## src/rtl/riscv_pkg.sv

```systemverilog
// Shared RISC-V constants and the fetch state encoding.
// FETCH_MISALIGN_TRAP_EN adds the HALT state used by the misaligned-target trap.
package riscv_pkg;

  localparam logic [6:0] OP_BRANCH = 7'b1100011;
  localparam logic [6:0] OP_JAL    = 7'b1101111;
  localparam logic [6:0] OP_JALR   = 7'b1100111;
  localparam logic [6:0] OP_IMM    = 7'b0010011;

  localparam logic [2:0] F3_BEQ = 3'b000;
  localparam logic [2:0] F3_BNE = 3'b001;

  // ADDI x0,x0,0
  localparam logic [31:0] NOP_WORD = 32'h0000_0013;

  typedef enum logic [1:0] {
    S_RESET = 2'd0,
    S_REQ   = 2'd1,
`ifdef FETCH_MISALIGN_TRAP_EN
    S_ISSUE = 2'd2,
    S_HALT  = 2'd3
`else
    S_ISSUE = 2'd2
`endif
  } fetch_state_t;

endpackage

```

## src/rtl/fetch_pc_unit_if.sv

```systemverilog
// Fetch-side bus: instruction memory port, instruction issue port and the
// decoder/ALU results fed back for next-PC selection.
//
// Handshakes: a transfer happens on a rising edge where both sides are high
// (imem_req & imem_ready, instr_valid & instr_ready). The initiator holds its
// request and payload stable until that edge and never drops it early; the
// responder may hold its ready low for any number of cycles.
interface fetch_pc_unit_if;
  logic        imem_req;
  logic [31:0] imem_addr;
  logic        imem_ready;
  logic [31:0] imem_rdata;
  logic [31:0] instr;
  logic        instr_valid;
  logic        instr_ready;
  logic [31:0] pc;
  logic [31:0] pc_plus4;
  logic        branch;
  logic        jump;
  logic        jalr;
  logic [2:0]  funct3;
  logic        zero;
  logic [31:0] imm;
  logic [31:0] alu_result;

  // Fetch unit side
  modport master (
    output imem_req, imem_addr, instr, instr_valid, pc, pc_plus4,
    input  imem_ready, imem_rdata, instr_ready,
    input  branch, jump, jalr, funct3, zero, imm, alu_result
  );

  // Memory / decoder / datapath side
  modport slave (
    input  imem_req, imem_addr, instr, instr_valid, pc, pc_plus4,
    output imem_ready, imem_rdata, instr_ready,
    output branch, jump, jalr, funct3, zero, imm, alu_result
  );
endinterface

```

## src/rtl/next_pc_sel.sv

```systemverilog
// Combinational next-PC selection: jalr > jump > taken branch > pc + 4.
module next_pc_sel
  import riscv_pkg::*;
(
  input  logic [31:0] pc,
  input  logic        branch,
  input  logic        jump,
  input  logic        jalr,
  input  logic [2:0]  funct3,
  input  logic        zero,
  input  logic [31:0] imm,
  input  logic [31:0] alu_result,
  output logic [31:0] next_pc,
  output logic        taken
);

  // Branch condition and prioritised target mux; all adds wrap modulo 2^32.
  always_comb begin
    taken = 1'b0;
    if (branch) begin
      if (funct3 == F3_BEQ)      taken = zero;
      else if (funct3 == F3_BNE) taken = ~zero;
      else                       taken = 1'b0;
    end

    next_pc = pc + 32'd4;
    if (jalr)                next_pc = alu_result & ~32'h1;
    else if (jump || taken)  next_pc = pc + imm;
  end

endmodule

```

## src/rtl/fetch_pc_unit.sv

```systemverilog
// Instruction fetch and program counter. Fetches one word per REQ/ISSUE pass
// and picks the next PC when the datapath accepts the held instruction.
// Optional: FETCH_MISALIGN_TRAP_EN halts on a target with pc[1:0] != 0.
module fetch_pc_unit
  import riscv_pkg::*;
#(
  parameter logic [31:0] RESET_PC  = 32'h0000_0000,
  parameter logic [31:0] NOP_INSTR = NOP_WORD
) (
  input  logic                 clk,
  input  logic                 rst,
  fetch_pc_unit_if.master      bus,
`ifdef FETCH_MISALIGN_TRAP_EN
  output logic                 misalign_fault,
`endif
  output fetch_state_t         state_dbg
);

  fetch_state_t state_q;
  logic [31:0]  pc_q;
  logic [31:0]  instr_q;
  logic         instr_valid_q;
  logic         imem_req_q;
  logic [31:0]  next_pc;
  logic         taken;
  logic         accept;

  assign accept = instr_valid_q & bus.instr_ready;

  next_pc_sel u_next_pc_sel (
    .pc         (pc_q),
    .branch     (bus.branch),
    .jump       (bus.jump),
    .jalr       (bus.jalr),
    .funct3     (bus.funct3),
    .zero       (bus.zero),
    .imm        (bus.imm),
    .alu_result (bus.alu_result),
    .next_pc    (next_pc),
    .taken      (taken)
  );

`ifdef FETCH_MISALIGN_TRAP_EN
  logic fault_q;
  assign misalign_fault = fault_q;
`endif

  // Fetch FSM; every output is a register so the handshakes are glitch-free.
  always_ff @(posedge clk) begin
    if (rst) begin
      state_q       <= S_RESET;
      pc_q          <= RESET_PC;
      instr_q       <= NOP_INSTR;
      instr_valid_q <= 1'b0;
      imem_req_q    <= 1'b0;
`ifdef FETCH_MISALIGN_TRAP_EN
      fault_q       <= 1'b0;
`endif
    end else begin
      case (state_q)
        S_RESET: begin
          imem_req_q <= 1'b1;
          state_q    <= S_REQ;
        end
        S_REQ: begin
          if (bus.imem_ready) begin
            instr_q       <= bus.imem_rdata;
            instr_valid_q <= 1'b1;
            imem_req_q    <= 1'b0;
            state_q       <= S_ISSUE;
          end
        end
        S_ISSUE: begin
          if (accept) begin
            pc_q          <= next_pc;
            instr_q       <= NOP_INSTR;
            instr_valid_q <= 1'b0;
`ifdef FETCH_MISALIGN_TRAP_EN
            if (next_pc[1:0] != 2'b00) begin
              fault_q    <= 1'b1;
              imem_req_q <= 1'b0;
              state_q    <= S_HALT;
            end else begin
              imem_req_q <= 1'b1;
              state_q    <= S_REQ;
            end
`else
            imem_req_q    <= 1'b1;
            state_q       <= S_REQ;
`endif
          end
        end
`ifdef FETCH_MISALIGN_TRAP_EN
        S_HALT: begin
          // Only rst leaves HALT.
          imem_req_q    <= 1'b0;
          instr_valid_q <= 1'b0;
        end
`endif
        default: state_q <= S_RESET;
      endcase
    end
  end

  assign bus.imem_req    = imem_req_q;
  assign bus.imem_addr   = pc_q;
  assign bus.instr       = instr_q;
  assign bus.instr_valid = instr_valid_q;
  assign bus.pc          = pc_q;
  assign bus.pc_plus4    = pc_q + 32'd4;
  assign state_dbg       = state_q;

endmodule

```

## src/flat_wrapper.sv

```systemverilog
// flat-port wrapper written by rule: the top's interface ports become plain ports
module fetch_pc_unit_flat import riscv_pkg::*;
#(
  parameter logic [31:0] RESET_PC  = 32'h0000_0000,
  parameter logic [31:0] NOP_INSTR = NOP_WORD
)
  (clk, rst, state_dbg, bus_imem_req, bus_imem_addr, bus_instr, bus_instr_valid, bus_pc, bus_pc_plus4, bus_imem_ready, bus_imem_rdata, bus_instr_ready, bus_branch, bus_jump, bus_jalr, bus_funct3, bus_zero, bus_imm, bus_alu_result);
  fetch_pc_unit_if bus_i ();
  input  logic clk;
  input  logic rst;
  output fetch_state_t state_dbg;
  output wire logic [$bits(bus_i.imem_req)-1:0] bus_imem_req;
  output wire logic [$bits(bus_i.imem_addr)-1:0] bus_imem_addr;
  output wire logic [$bits(bus_i.instr)-1:0] bus_instr;
  output wire logic [$bits(bus_i.instr_valid)-1:0] bus_instr_valid;
  output wire logic [$bits(bus_i.pc)-1:0] bus_pc;
  output wire logic [$bits(bus_i.pc_plus4)-1:0] bus_pc_plus4;
  input wire logic [$bits(bus_i.imem_ready)-1:0] bus_imem_ready;
  input wire logic [$bits(bus_i.imem_rdata)-1:0] bus_imem_rdata;
  input wire logic [$bits(bus_i.instr_ready)-1:0] bus_instr_ready;
  input wire logic [$bits(bus_i.branch)-1:0] bus_branch;
  input wire logic [$bits(bus_i.jump)-1:0] bus_jump;
  input wire logic [$bits(bus_i.jalr)-1:0] bus_jalr;
  input wire logic [$bits(bus_i.funct3)-1:0] bus_funct3;
  input wire logic [$bits(bus_i.zero)-1:0] bus_zero;
  input wire logic [$bits(bus_i.imm)-1:0] bus_imm;
  input wire logic [$bits(bus_i.alu_result)-1:0] bus_alu_result;
  assign bus_imem_req = bus_i.imem_req;
  assign bus_imem_addr = bus_i.imem_addr;
  assign bus_instr = bus_i.instr;
  assign bus_instr_valid = bus_i.instr_valid;
  assign bus_pc = bus_i.pc;
  assign bus_pc_plus4 = bus_i.pc_plus4;
  assign bus_i.imem_ready = bus_imem_ready;
  assign bus_i.imem_rdata = bus_imem_rdata;
  assign bus_i.instr_ready = bus_instr_ready;
  assign bus_i.branch = bus_branch;
  assign bus_i.jump = bus_jump;
  assign bus_i.jalr = bus_jalr;
  assign bus_i.funct3 = bus_funct3;
  assign bus_i.zero = bus_zero;
  assign bus_i.imm = bus_imm;
  assign bus_i.alu_result = bus_alu_result;
  fetch_pc_unit #(.RESET_PC(RESET_PC), .NOP_INSTR(NOP_INSTR)) u_core (.clk(clk), .rst(rst), .bus(bus_i), .state_dbg(state_dbg));
endmodule
```

## config.mk

```make
export PLATFORM = asap7
export DESIGN_NAME = fetch_pc_unit_flat
export DESIGN_NICKNAME = d
export VERILOG_FILES = /design/src/rtl/riscv_pkg.sv /design/src/rtl/fetch_pc_unit_if.sv /design/src/rtl/next_pc_sel.sv /design/src/rtl/fetch_pc_unit.sv /design/src/flat_wrapper.sv
export SDC_FILE = /design/constraint.sdc
export NUM_CORES = 1
export LEC_CHECK = 0
export BUFFER_PORTS_ARGS = -buffer_cell BUFx2_ASAP7_75t_R
export CORE_ASPECT_RATIO = 1.2
export CORE_MARGIN = 2
export CORE_UTILIZATION = 39
export CORNER = WC
export CTS_BUF_LIST = BUFx4_ASAP7_75t_R
export DETAILED_ROUTE_END_ITERATION = 6
export PLACE_DENSITY_LB_ADDON = 0.25
export SLEW_MARGIN = 20
export SYNTH_ARGS = -nofsm -noshare
export SYNTH_HDL_FRONTEND = slang
export SYNTH_SLANG_ARGS = --single-unit
```

## constraint.sdc

```tcl
# times in ps, capacitances in fF
create_clock -name clk -period 695 [get_ports clk]
set_clock_uncertainty 20 [all_clocks]
set_input_delay 34.75 -clock clk [delete_from_list [all_inputs] [get_ports clk]]
set_output_delay 34.75 -clock clk [all_outputs]
set_load 1 [all_outputs]
```

==> impl_metrics.ini, run 1 <==
[synth]
synth-seq-cells = 68
synth_cell_types = 39
yosys_warnings = 1
avgSynthCellArea_um2 = 0.115
syn_area_um2 = 98.4
synth-seq-area-share = 0.201
synthCells = 857
async_reset_ff_frac = 0
syn_nets = 965
synthFlopType = DFFHQNx1

[place]
place_congestion = 0.577
portBuffers = 237
dp_hpwl_um = 2520
dpl_worst_slack_ps = 42.0
placed_area_um2 = 115

[sta]
relSlewSlack = 0.402
period_minus_slack_ps = 688
timing.fmax_ghz = 1.45
final-hold-violation-count = 0
setup_viol = 0
hold_slack_ps = 6.17
tightest_slew_ps = 192
timing.final.ws_setup_ps = 7.17
tns_ps = 0
drv_slew = 0
fin_crit_sh = 0.990
rsz0062_at_grt = yes

[worst_setup_path]
r2r-end = u_core.bus.imem_addr[31]
path_cells = OR4x1 -> OR4x1 -> OR4x1 -> OR5x1 -> OR4x1 -> XNOR2x2 -> BUFx3
crit_slowest_cell = DFFHQNx1
cp_common_cell = OR4x1
crit_required_ps = 640
cpPeakStageDelay_ps = 86
rr_worst_depth = 11
cp_max_fo = 4
cp-end-kind = output pin
reg2reg_from = u_core.bus.imem_addr[17]
critical_path_arrival_ps = 633
reg2reg_setup_slack_ps = 14
crit_buf_inv = 1
path_class = flip-flop to output pin
crit_path_start_kind = flip-flop
cpLargestDelayFamily = simple AND/OR/NAND/NOR gates

[clock_tree]
clock_latency_ps = 97
clock_sinks = 68
htreeDepth = 3
cts_root_buffer = BUFx4
cts_tree = built
clockBufferDepth = 2
clk_pin_slew_ps = 39
cts_inserted_buffers = 9

[global_route]
grt_usage = 0.0926
grt_max_degree = 43
grt_pass1_wl_um = 4660
grt_pass1_vias = 8280
overflow = 0

[floorplanning]
start_util = 0.401
fp.dieArea_um2 = 396
io_pins = 239
die_w_um = 18.5
die_h_um = 21.4
coreArea_um2 = 245
rows = 63

[drt]
drtIter0Drc = 149
dr_wl_m4_um = 331
via_per_inst = 7.10
wl_m2_um = 1220
drc_errors = 0
antenna_left = 0
vias = 9027
finalWirelength_um = 3160
wl_per_cell_um = 2.48
drt-pass1-iter-count = 4
wl_m3_um = 1480

[power_and_ir_drop]
p_total_uw = 225
p_clk_frac = 0.286
p_switching_uw = 71.4
peakVddDrop_uv = 917
power.leakage_uw = 1.79
p_per_area_nw_per_um2 = 1810
p_comb_frac = 0.286
intPower_uw = 152
seq_power_share = 0.428
swShare = 0.317

[cells_and_area]
antenna_cells = 0
final_area_um2 = 124
num-fill-cells = 1373
drive_gt1_frac = 0.590
fin_nets = 1248
syn2layout_area_growth_pct = 26.1

[job]
cap_violations = 0

[hold_path]
whs_path_depth = 2
worstHoldEndpoint = u_core.bus.imem_addr[2]
hold_class = primary input to flip-flop
hp-start = rst

[status]
run_status = completed
[kinds of logic (layout without fill, tap and decap cells)]
| kind of cell | after synthesis | in the layout | share of synthesized area |
|---|---|---|---|
| xor gates and xnor gates | 76 | 76 | 0.124 |
| adders and majority gates | 17 | 17 | 0.0234 |
| buffers and inverters | 185 | 473 | 0.109 |
| AOI/OAI and AO/OA | 239 | 239 | 0.291 |
| and+or+nand+nor | 272 | 272 | 0.251 |
| DFF | 68 | 68 | 0.201 |
[through the flow]
stage                     utilization  std cells
after floorplan                     -        857
after global placement          0.469       1160
after detailed placement        0.470       1162
after CTS                       0.504       1266
after global routing            0.506       1271
final                           0.506       1271
[how the worst max path moves through the flow]
stage	from	slack, ps	depth (start not counted)	to
after floorplan	u_core.bus.imem_addr[2]	-24	11	u_core.bus.imem_addr[30]
after global placement	u_core.bus.imem_addr[0]	45	12	u_core.bus.imem_addr[22]
after detailed placement	u_core.bus.imem_addr[0]	42	12	u_core.bus.imem_addr[22]
after CTS	u_core.bus.imem_addr[6]	2	9	bus_pc_plus4[29]
after global routing	u_core.bus.imem_addr[6]	-15	7	bus_pc_plus4[31]
final	u_core.bus.imem_addr[17]	7	7	bus_pc_plus4[31]
[routing by layer]
metal / track usage / part of all wire
M7: 0 / 0
M6: 0 / 0
M5: 0.0260 / 0.042
M4: 0.0340 / 0.10
M3: 0.185 / 0.47
M2: 0.204 / 0.39
[sequential cells by signal, summed over array words and instances (netlist names)]
| signal | cells |
|---|---|
| u_core.bus.imem_req | 1 |
| u_core.bus.instr | 32 |
| u_core.bus.imem_addr | 32 |
| u_core.state_dbg | 2 |
| u_core.bus.instr_valid | 1 |
[synth_stat cells, drive strengths merged (4+ instances only)]
library cell	number	area, um2
INV	96	4.20
BUF	89	6.52
AND2	86	7.52
DFFHQN	68	19.8
XNOR2	64	10.3
AO21	51	4.46
OA211	40	4.67
OA21	38	3.88
AND3	35	3.06
NAND2	35	3.06
AO22	31	4.07
NOR2	28	2.45
OR2	25	2.19
OR3	25	2.19
MAJ	16	2.10
OAI21	15	1.75
AND4	14	1.43
AO221	13	1.90
OR4	12	1.22
XOR2	12	1.92
AO32	10	1.17
AOI211	9	1.57
AOI21	9	1.05
OAI22	6	0.875
OR5	6	0.700
OA221	4	0.933
OA22	4	0.583
[repair_timing]
item	CTS	global route
pin swaps	4	2
hold endpoints to repair	59	3
gates resized for setup	1	7
setup endpoints to repair	3	6
setup buffers	2	2
hold buffers	86	3
[cells in the final DEF (no fill, tap or decap), types with 10 or more instances in the layout]
| master | netlist | layout |
|---|---|---|
| BUFx2 | 87 | 348 |
| INVx1 | 96 | 94 |
| AND2x2 | 86 | 86 |
| DFFHQNx1 | 68 | 68 |
| XNOR2x2 | 63 | 63 |
| AO21x1 | 51 | 51 |
| OA211x2 | 40 | 40 |
| OA21x2 | 38 | 38 |
| AND3x1 | 35 | 35 |
| NAND2x1 | 35 | 35 |
| AO22x1 | 31 | 31 |
| NOR2x1 | 28 | 28 |
| OR3x1 | 25 | 25 |
| OR2x2 | 25 | 25 |
| MAJx2 | 16 | 16 |
| OAI21x1 | 15 | 15 |
| AND4x1 | 14 | 14 |
| AO221x1 | 13 | 13 |
| OR4x1 | 12 | 12 |
| XOR2x2 | 12 | 12 |
| AO32x1 | 10 | 10 |
| BUFx3 | 2 | 10 |
[power by group through the flow]
stage	combinational, uW	clock (uW)	sequential (uW)
detailed placement	57.3	0	100
CTS	64.2	65.0	96.2
finish	64.3	64.4	96.2
global placement	57.3	0	100
global route	67.5	68.3	96.2
floorplan	39.5	0	99.9
[layout make-up]
class	instances	area, um2	area share
Multi-Input combinational cell	604	67.9	0.547
Clock buffer	9	0.919	0.00740
Timing Repair Buffer	361	26.6	0.214
Inverter	96	4.23	0.0341
Sequential cell	68	19.8	0.160
Tap cell	126	3.67	0.0296
Clock inverter	7	0.948	0.00764
Power figures use the tool's default switching activity.
==> inputs of run 2 (changes only) <==
Settings changed: ABC_AREA from default to 1.
==> run 2 against run 1 <==
  * Worst setup slack improved by 33 ps
  * Die area increased by 6.7%
  * Global-route usage decreased by 0.39 points
  * Combinational power is 4.0% higher
  * Utilization fell by 1.6 points
  * Largest cell class unchanged
  * Via count is 2.9% higher
  * Flip-flop and latch count unchanged
  * Sequential power is essentially flat
  * Fmax grew 5.1%
  * Cell area up 5.7%
  * Non-clock buffer count down 17
==> impl_metrics.ini, run 2 <==
[floorplanning]
coreArea_um2 = 268
start_util = 0.399
die_w_um = 19.1
rows = 66
io_pins = 239
fp.dieArea_um2 = 422
die_h_um = 22.1

[place]
portBuffers = 237
place_congestion = 0.606
dpl_worst_slack_ps = 117
dp_hpwl_um = 2560

[synth]
syn_area_um2 = 107
synth_top_area_cell = DFFHQNx1
synthFlopType = DFFHQNx1
synthTopCellsByCount = INVx1, AOI21x1, NOR2x1, AND2x2, OAI21x1
synth-seq-area-share = 0.186
yosys_warnings = 1
synth-seq-cells = 68
synthTopCellsByArea = DFFHQNx1, AOI21x1, OAI21x1
avgSynthCellArea_um2 = 0.107
synth_cell_types = 42
synth_top_area_frac = 0.186
syn_nets = 1101
synthCells = 993
yosysMostFrequentCell = INVx1
async_reset_ff_frac = 0

[worst_setup_path]
crit_required_ps = 640
critical_path_arrival_ps = 600
reg2reg_from = u_core.bus.imem_addr[3]
r2r-end = u_core.bus.imem_addr[31]
reg2reg_setup_slack_ps = 123
path_class = flip-flop to output pin
rr_worst_depth = 12
cp-end-kind = output pin
crit_path_start_kind = flip-flop
cp_max_fo = 6

[clock_tree]
clk_pin_slew_ps = 38
cts_root_buffer = BUFx4
htreeDepth = 3
clock_latency_ps = 95
cts_tree = built
clockBufferDepth = 2
clock_sinks = 68
cts_inserted_buffers = 9

[power_and_ir_drop]
intPower_uw = 148
seq_power_share = 0.434
power.leakage_uw = 1.82
p_total_uw = 222
p_clk_frac = 0.265
p_comb_frac = 0.301
p_switching_uw = 71.8
p_per_area_nw_per_um2 = 1690
peakVddDrop_uv = 1180
swShare = 0.323

[drt]
wl_m3_um = 1500
dr_wl_m4_um = 305
via_per_inst = 6.60
finalWirelength_um = 3180
vias = 9286
drt-pass1-iter-count = 4
wl_per_cell_um = 2.26
wl_m2_um = 1220
antenna_left = 0
drc_errors = 0
drtIter0Drc = 131

[sta]
period_minus_slack_ps = 655
rsz0062_at_grt = no
final-hold-violation-count = 0
relSlewSlack = 0.265
tns_ps = 0
tightest_slew_ps = 235
timing.final.ws_setup_ps = 40.3
timing.fmax_ghz = 1.53
drv_slew = 0
fin_crit_sh = 0.942
setup_viol = 0

[hold_path]
whs_path_depth = 6
hp-start = bus_alu_result[24]
worstHoldEndpoint = u_core.bus.imem_addr[24]
hold_class = primary input to flip-flop

[cells_and_area]
register_area_um2 = 19.8
utilization = 0.490
antenna_cells = 0
multi_input_area_um2 = 72.7
mostFrequentLayoutCells = BUFx2, INVx1, AOI21x1
num-fill-cells = 1520
fin_nets = 1377
syn2layout_area_growth_pct = 23.0
mostFrequentLayoutCell = BUFx2
drive_gt1_frac = 0.454

[global_route]
overflow = 0
grt_pass1_wl_um = 4740
grt_usage = 0.0888
grt_max_degree = 44
grt_pass1_vias = 8536

[job]
cap_violations = 0

[status]
run_status = completed
## run 2: cell count changes after synthesis, sizes merged, moves of 19 or more
cell	change
INV	+81
NAND2	+40
AO22	-29
XNOR2	-46
OR3	-19
OAI21	+63
AND3	-25
OA211	-36
AOI21	+83
AO32	+22
XOR2	+43
OR2	-22
NOR2	+64
## run 2: final cells by class
class | instances | area share
clock inverter | 7 | 0.00400
timing repair buffer | 344 | 0.193
clock buffer | 9 | 0.00700
inverter | 177 | 0.0609
multi-input combinational | 669 | 0.554
tap | 132 | 0.0293
sequential | 68 | 0.151
## run 2: how the worst max path moves through the flow
stage                          endpoint  depth (start not counted)                    start
5_1_grt                bus_pc_plus4[31]                         11  u_core.bus.imem_addr[3]
3_5_place_dp   u_core.bus.imem_addr[31]                         12  u_core.bus.imem_addr[6]
6_report               bus_pc_plus4[31]                         11  u_core.bus.imem_addr[3]
3_3_place_gp   u_core.bus.imem_addr[31]                         12  u_core.bus.imem_addr[6]
4_1_cts                bus_pc_plus4[31]                         11  u_core.bus.imem_addr[6]
2_1_floorplan  u_core.bus.imem_addr[14]                         12  u_core.bus.imem_addr[0]
## run 2: repair_timing
action                                 4_1_cts  5_1_grt
setup endpoints to repair                    0        1
setup buffers                                0        0
hold buffers                                80       14
endpoints found under the hold margin       60       14
resized for setup                            0        1
## run 2: logic make-up after synthesis
logic type	count (synthesis)	synth area share
and+or+nand+nor	285	0.250
buffers and inverters	256	0.132
DFF	68	0.186
adders and majority gates	5	0.00683
xor gates and xnor gates	73	0.110
AOI/OAI and AO/OA	306	0.315
## run 2: critical path: stages, from the launching register on
cell and delay, ps:
DFFHQNx1 126, NOR2x2 45, NAND3x2 44, NOR2x1 47, NAND2x1 35, INVx1 20
NAND2x1 30, NOR2x1 35, NAND3x1 36, NOR2x1 32, NOR2x1 19, BUFx2 32
## run 2: power by group through the flow
stage / Clock [uW] / Sequential [uW] / Combinational [uW]
6_report: 58.7 / 96.4 / 66.9
5_1_grt: 63.0 / 96.4 / 70.3
4_1_cts: 60.0 / 96.3 / 66.0
3_5_place_dp: 0 / 100 / 59.6
3_3_place_gp: 0 / 100 / 58.2
2_1_floorplan: 0 / 99.9 / 42.0
## run 2: stage by stage
step	cell area, um2	instances	hold WS, ps
detailed placement	123	1296	39.7
floorplan	107	993	44.9
global placement	122	1291	39.6
finish	131	1406	4.04
CTS	130	1392	0.0575
global route	131	1406	-0.0142
## run 2: metal layers
metal / GRT usage / vias to the layer above / part of all wire
M3: 0.181 / 490 / 0.47
M1: - / 3700 / -
M6: 0 / 6 / 0
M2: 0.188 / 4959 / 0.38
M4: 0.0318 / 125 / 0.096
M7: 0 / - / 0
M5: 0.0292 / 6 / 0.048
==> inputs of run 3 (changes only) <==
Settings changed: SYNTH_HIERARCHICAL from default to 1, SYNTH_MINIMUM_KEEP_SIZE from default to 0.
==> run 3 against run 2 <==
  * Final cell count grew 22%
  * Utilization fell by 2.5 points
  * Combinational power grew 29%
  * Global-route usage rose by 0.45 points
  * Cell area is 23% higher
  * Worst hold slack gained 1.3 ps
  * Clock-buffer cell count unchanged
  * Wire length is 32% higher
  * Register-to-register slack got worse by 62 ps
  * Critical path depth increased by 2
  * Critical path type is now flip-flop to flip-flop
==> impl_metrics.ini, run 3 <==
[status]
run_status = completed

[cells_and_area]
antenna_cells = 0
syn2layout_area_growth_pct = 16.6
num-fill-cells = 1961
fin_nets = 1666
mostFrequentLayoutCell = BUFx2
finalNonFillerCells = 1713
final_area_um2 = 162
mostFrequentLayoutCells = BUFx2, INVx1, NOR2x1
drive_gt1_frac = 0.443
utilization = 0.466

[worst_setup_path]
cpLargestDelayFamily = compound AO/OA/AOI/OAI gates
cp-end-kind = flip-flop
path_cells = INVx1 -> NOR2x1 -> AOI21x1 -> NOR2x1 -> AOI21x1 -> AOI21x1 -> NOR2x1 -> INVx1 -> AOI21x1 -> OAI21x1 -> AOI21x1 -> OA21x2 -> OA21x2
rr_worst_depth = 13
critical_path_arrival_ps = 689
cp_common_cell = AOI21x1
crit_path_start_kind = flip-flop
crit_slowest_cell = DFFHQNx1
crit_required_ps = 750
cpPeakStageDelay_ps = 106
worstSetupPathDepth = 13
cp_max_fo = 10
path_class = flip-flop to flip-flop
crit_buf_inv = 2

[sta]
fin_crit_sh = 0.913
timing.fmax_ghz = 1.58
setup_viol = 0
drv_slew = 0
tns_ps = 0
period_minus_slack_ps = 634
relSlewSlack = 0.283
hold_slack_ps = 5.32
rsz0062_at_grt = no
tightest_slew_ps = 229
final-hold-violation-count = 0

[synth]
syn_area_um2 = 138
synth_top_area_cell = DFFHQNx1
synth_cell_types = 39
synthTopCellsByCount = INVx1, NOR2x1, NAND2x1, OA21x2, AOI21x1
synth-seq-cells = 68
async_reset_ff_frac = 0
synthFlopType = DFFHQNx1
yosysMostFrequentCell = INVx1
syn_nets = 1404
yosys_warnings = 34
synthTopCellsByArea = DFFHQNx1, NOR2x1, AOI21x1
synth-seq-area-share = 0.143
synthCells = 1296
synth_top_area_frac = 0.143
avgSynthCellArea_um2 = 0.107

[clock_tree]
cts_inserted_buffers = 9
cts-resized-gates = 0
clk_pin_slew_ps = 40
cts_tree = built
clock_latency_ps = 95
htreeDepth = 3
cts_root_buffer = BUFx4
clockBufferDepth = 2
clock_sinks = 68

[drt]
finalWirelength_um = 4200
wl_per_cell_um = 2.45
drtIter0Drc = 149
vias = 11547
drt-pass1-iter-count = 4
antenna_left = 0
drc_errors = 0
via_per_inst = 6.74

[floorplanning]
coreArea_um2 = 347
die_w_um = 21.2
rows = 75
fp.dieArea_um2 = 522
start_util = 0.399
die_h_um = 24.6
io_pins = 239

[power_and_ir_drop]
p_comb_frac = 0.348
p_switching_uw = 86.5
p_per_area_nw_per_um2 = 1540
peakVddDrop_uv = 1050
seq_power_share = 0.392
swShare = 0.349
p_clk_frac = 0.260
power.leakage_uw = 2.17
intPower_uw = 159

[place]
placed_cells = 1622
placed_area_um2 = 154
dp_hpwl_um = 3560
portBuffers = 237
place_congestion = 0.609

[hold_path]
whs_path_depth = 5
hold_class = primary input to flip-flop

[global_route]
grt_pass1_vias = 10612
overflow = 0
grt_usage = 0.0933
grt_pass1_wl_um = 6130
grt_max_degree = 44

[job]
cap_violations = 0
-- run 3: changes by cell type after synthesis, moves of 23 or more --
cell | previous run | this run
OA21x2 | 25 | 106
NOR2x1 | 89 | 144
AND3x1 | 9 | 57
AO32x1 | 32 | 0
OAI21x1 | 78 | 101
NAND2x1 | 71 | 131
-- run 3: worst register-to-register path, delay by kind of cell, from the launching register on --
family / cells / stage delay, ps
buffers and inverters: 2 / 110
AOI/OAI and AO/OA: 8 / 252
and+or+nand+nor: 3 / 126
DFF: 1 / 106
-- run 3: power groups by stage --
stage | Clock, uW | Sequential, uW | Combinational (uW)
2_1_floorplan | 0 | 101 | 59.8
3_3_place_gp | 0 | 101 | 80.1
3_5_place_dp | 0 | 101 | 80.3
4_1_cts | 64.9 | 97.2 | 84.0
5_1_grt | 68.2 | 97.3 | 90.2
6_report | 64.5 | 97.2 | 86.3
-- run 3: cell families after synthesis --
| group | synth area share |
|---|---|
| buffers and inverters | 0.124 |
| XOR/XNOR | 0.102 |
| adder cells (fa/ha/maj) | 0.00716 |
| AND/OR/NAND/NOR | 0.325 |
| AO/OA/AOI/OAI | 0.299 |
| flip-flops | 0.143 |
-- run 3: layout make-up --
class / count / area (um2) / share of cell area
inverter: 188 / 8.49 / 0.0525
clock inverter: 7 / 0.948 / 0.00587
timing repair buffer: 348 / 25.5 / 0.158
clock buffer: 9 / 0.919 / 0.00569
sequential: 68 / 19.8 / 0.123
tap: 150 / 4.37 / 0.0271
multi-input combinational: 943 / 101 / 0.628
-- run 3: repair_timing --
item                                   CTS  global route
endpoints found under the hold margin   39            31
setup buffers                            0             0
hold buffers                            44            31
-- run 3: final timing paths --
| path | startpoint | endpoint | slack [ps] |
|---|---|---|---|
| worst max-delay path | u_core/bus.imem_addr[3] | u_core/bus.imem_addr[26] | 61 |
| worst min-delay path | bus_alu_result[12] | u_core/bus.imem_addr[12] | 5 |
| worst max register to register | u_core/bus.imem_addr[3] | u_core/bus.imem_addr[26] | 61 |
| worst min register to register | u_core/bus.instr[1] | u_core/bus.instr[1] | 77 |
-- run 3: stage by stage --
stage,total power (uW),worst slack (ps)
floorplan,161,109
global placement,181,61.3
detailed placement,181,60.9
CTS,246,56.2
global route,256,26.8
finish,248,60.7
-- run 3: layer usage --
layer | part of all wire | vias up | global-route usage | wire, um
M7 | 0 | - | 0 | 0
M2 | 0.35 | 6132 | 0.188 | 1480
M6 | 0 | 0 | 0 | 0
M5 | 0.028 | 0 | 0.0203 | 116
M3 | 0.51 | 682 | 0.199 | 2130
M4 | 0.11 | 114 | 0.0438 | 479
M1 | - | 4619 | - | -
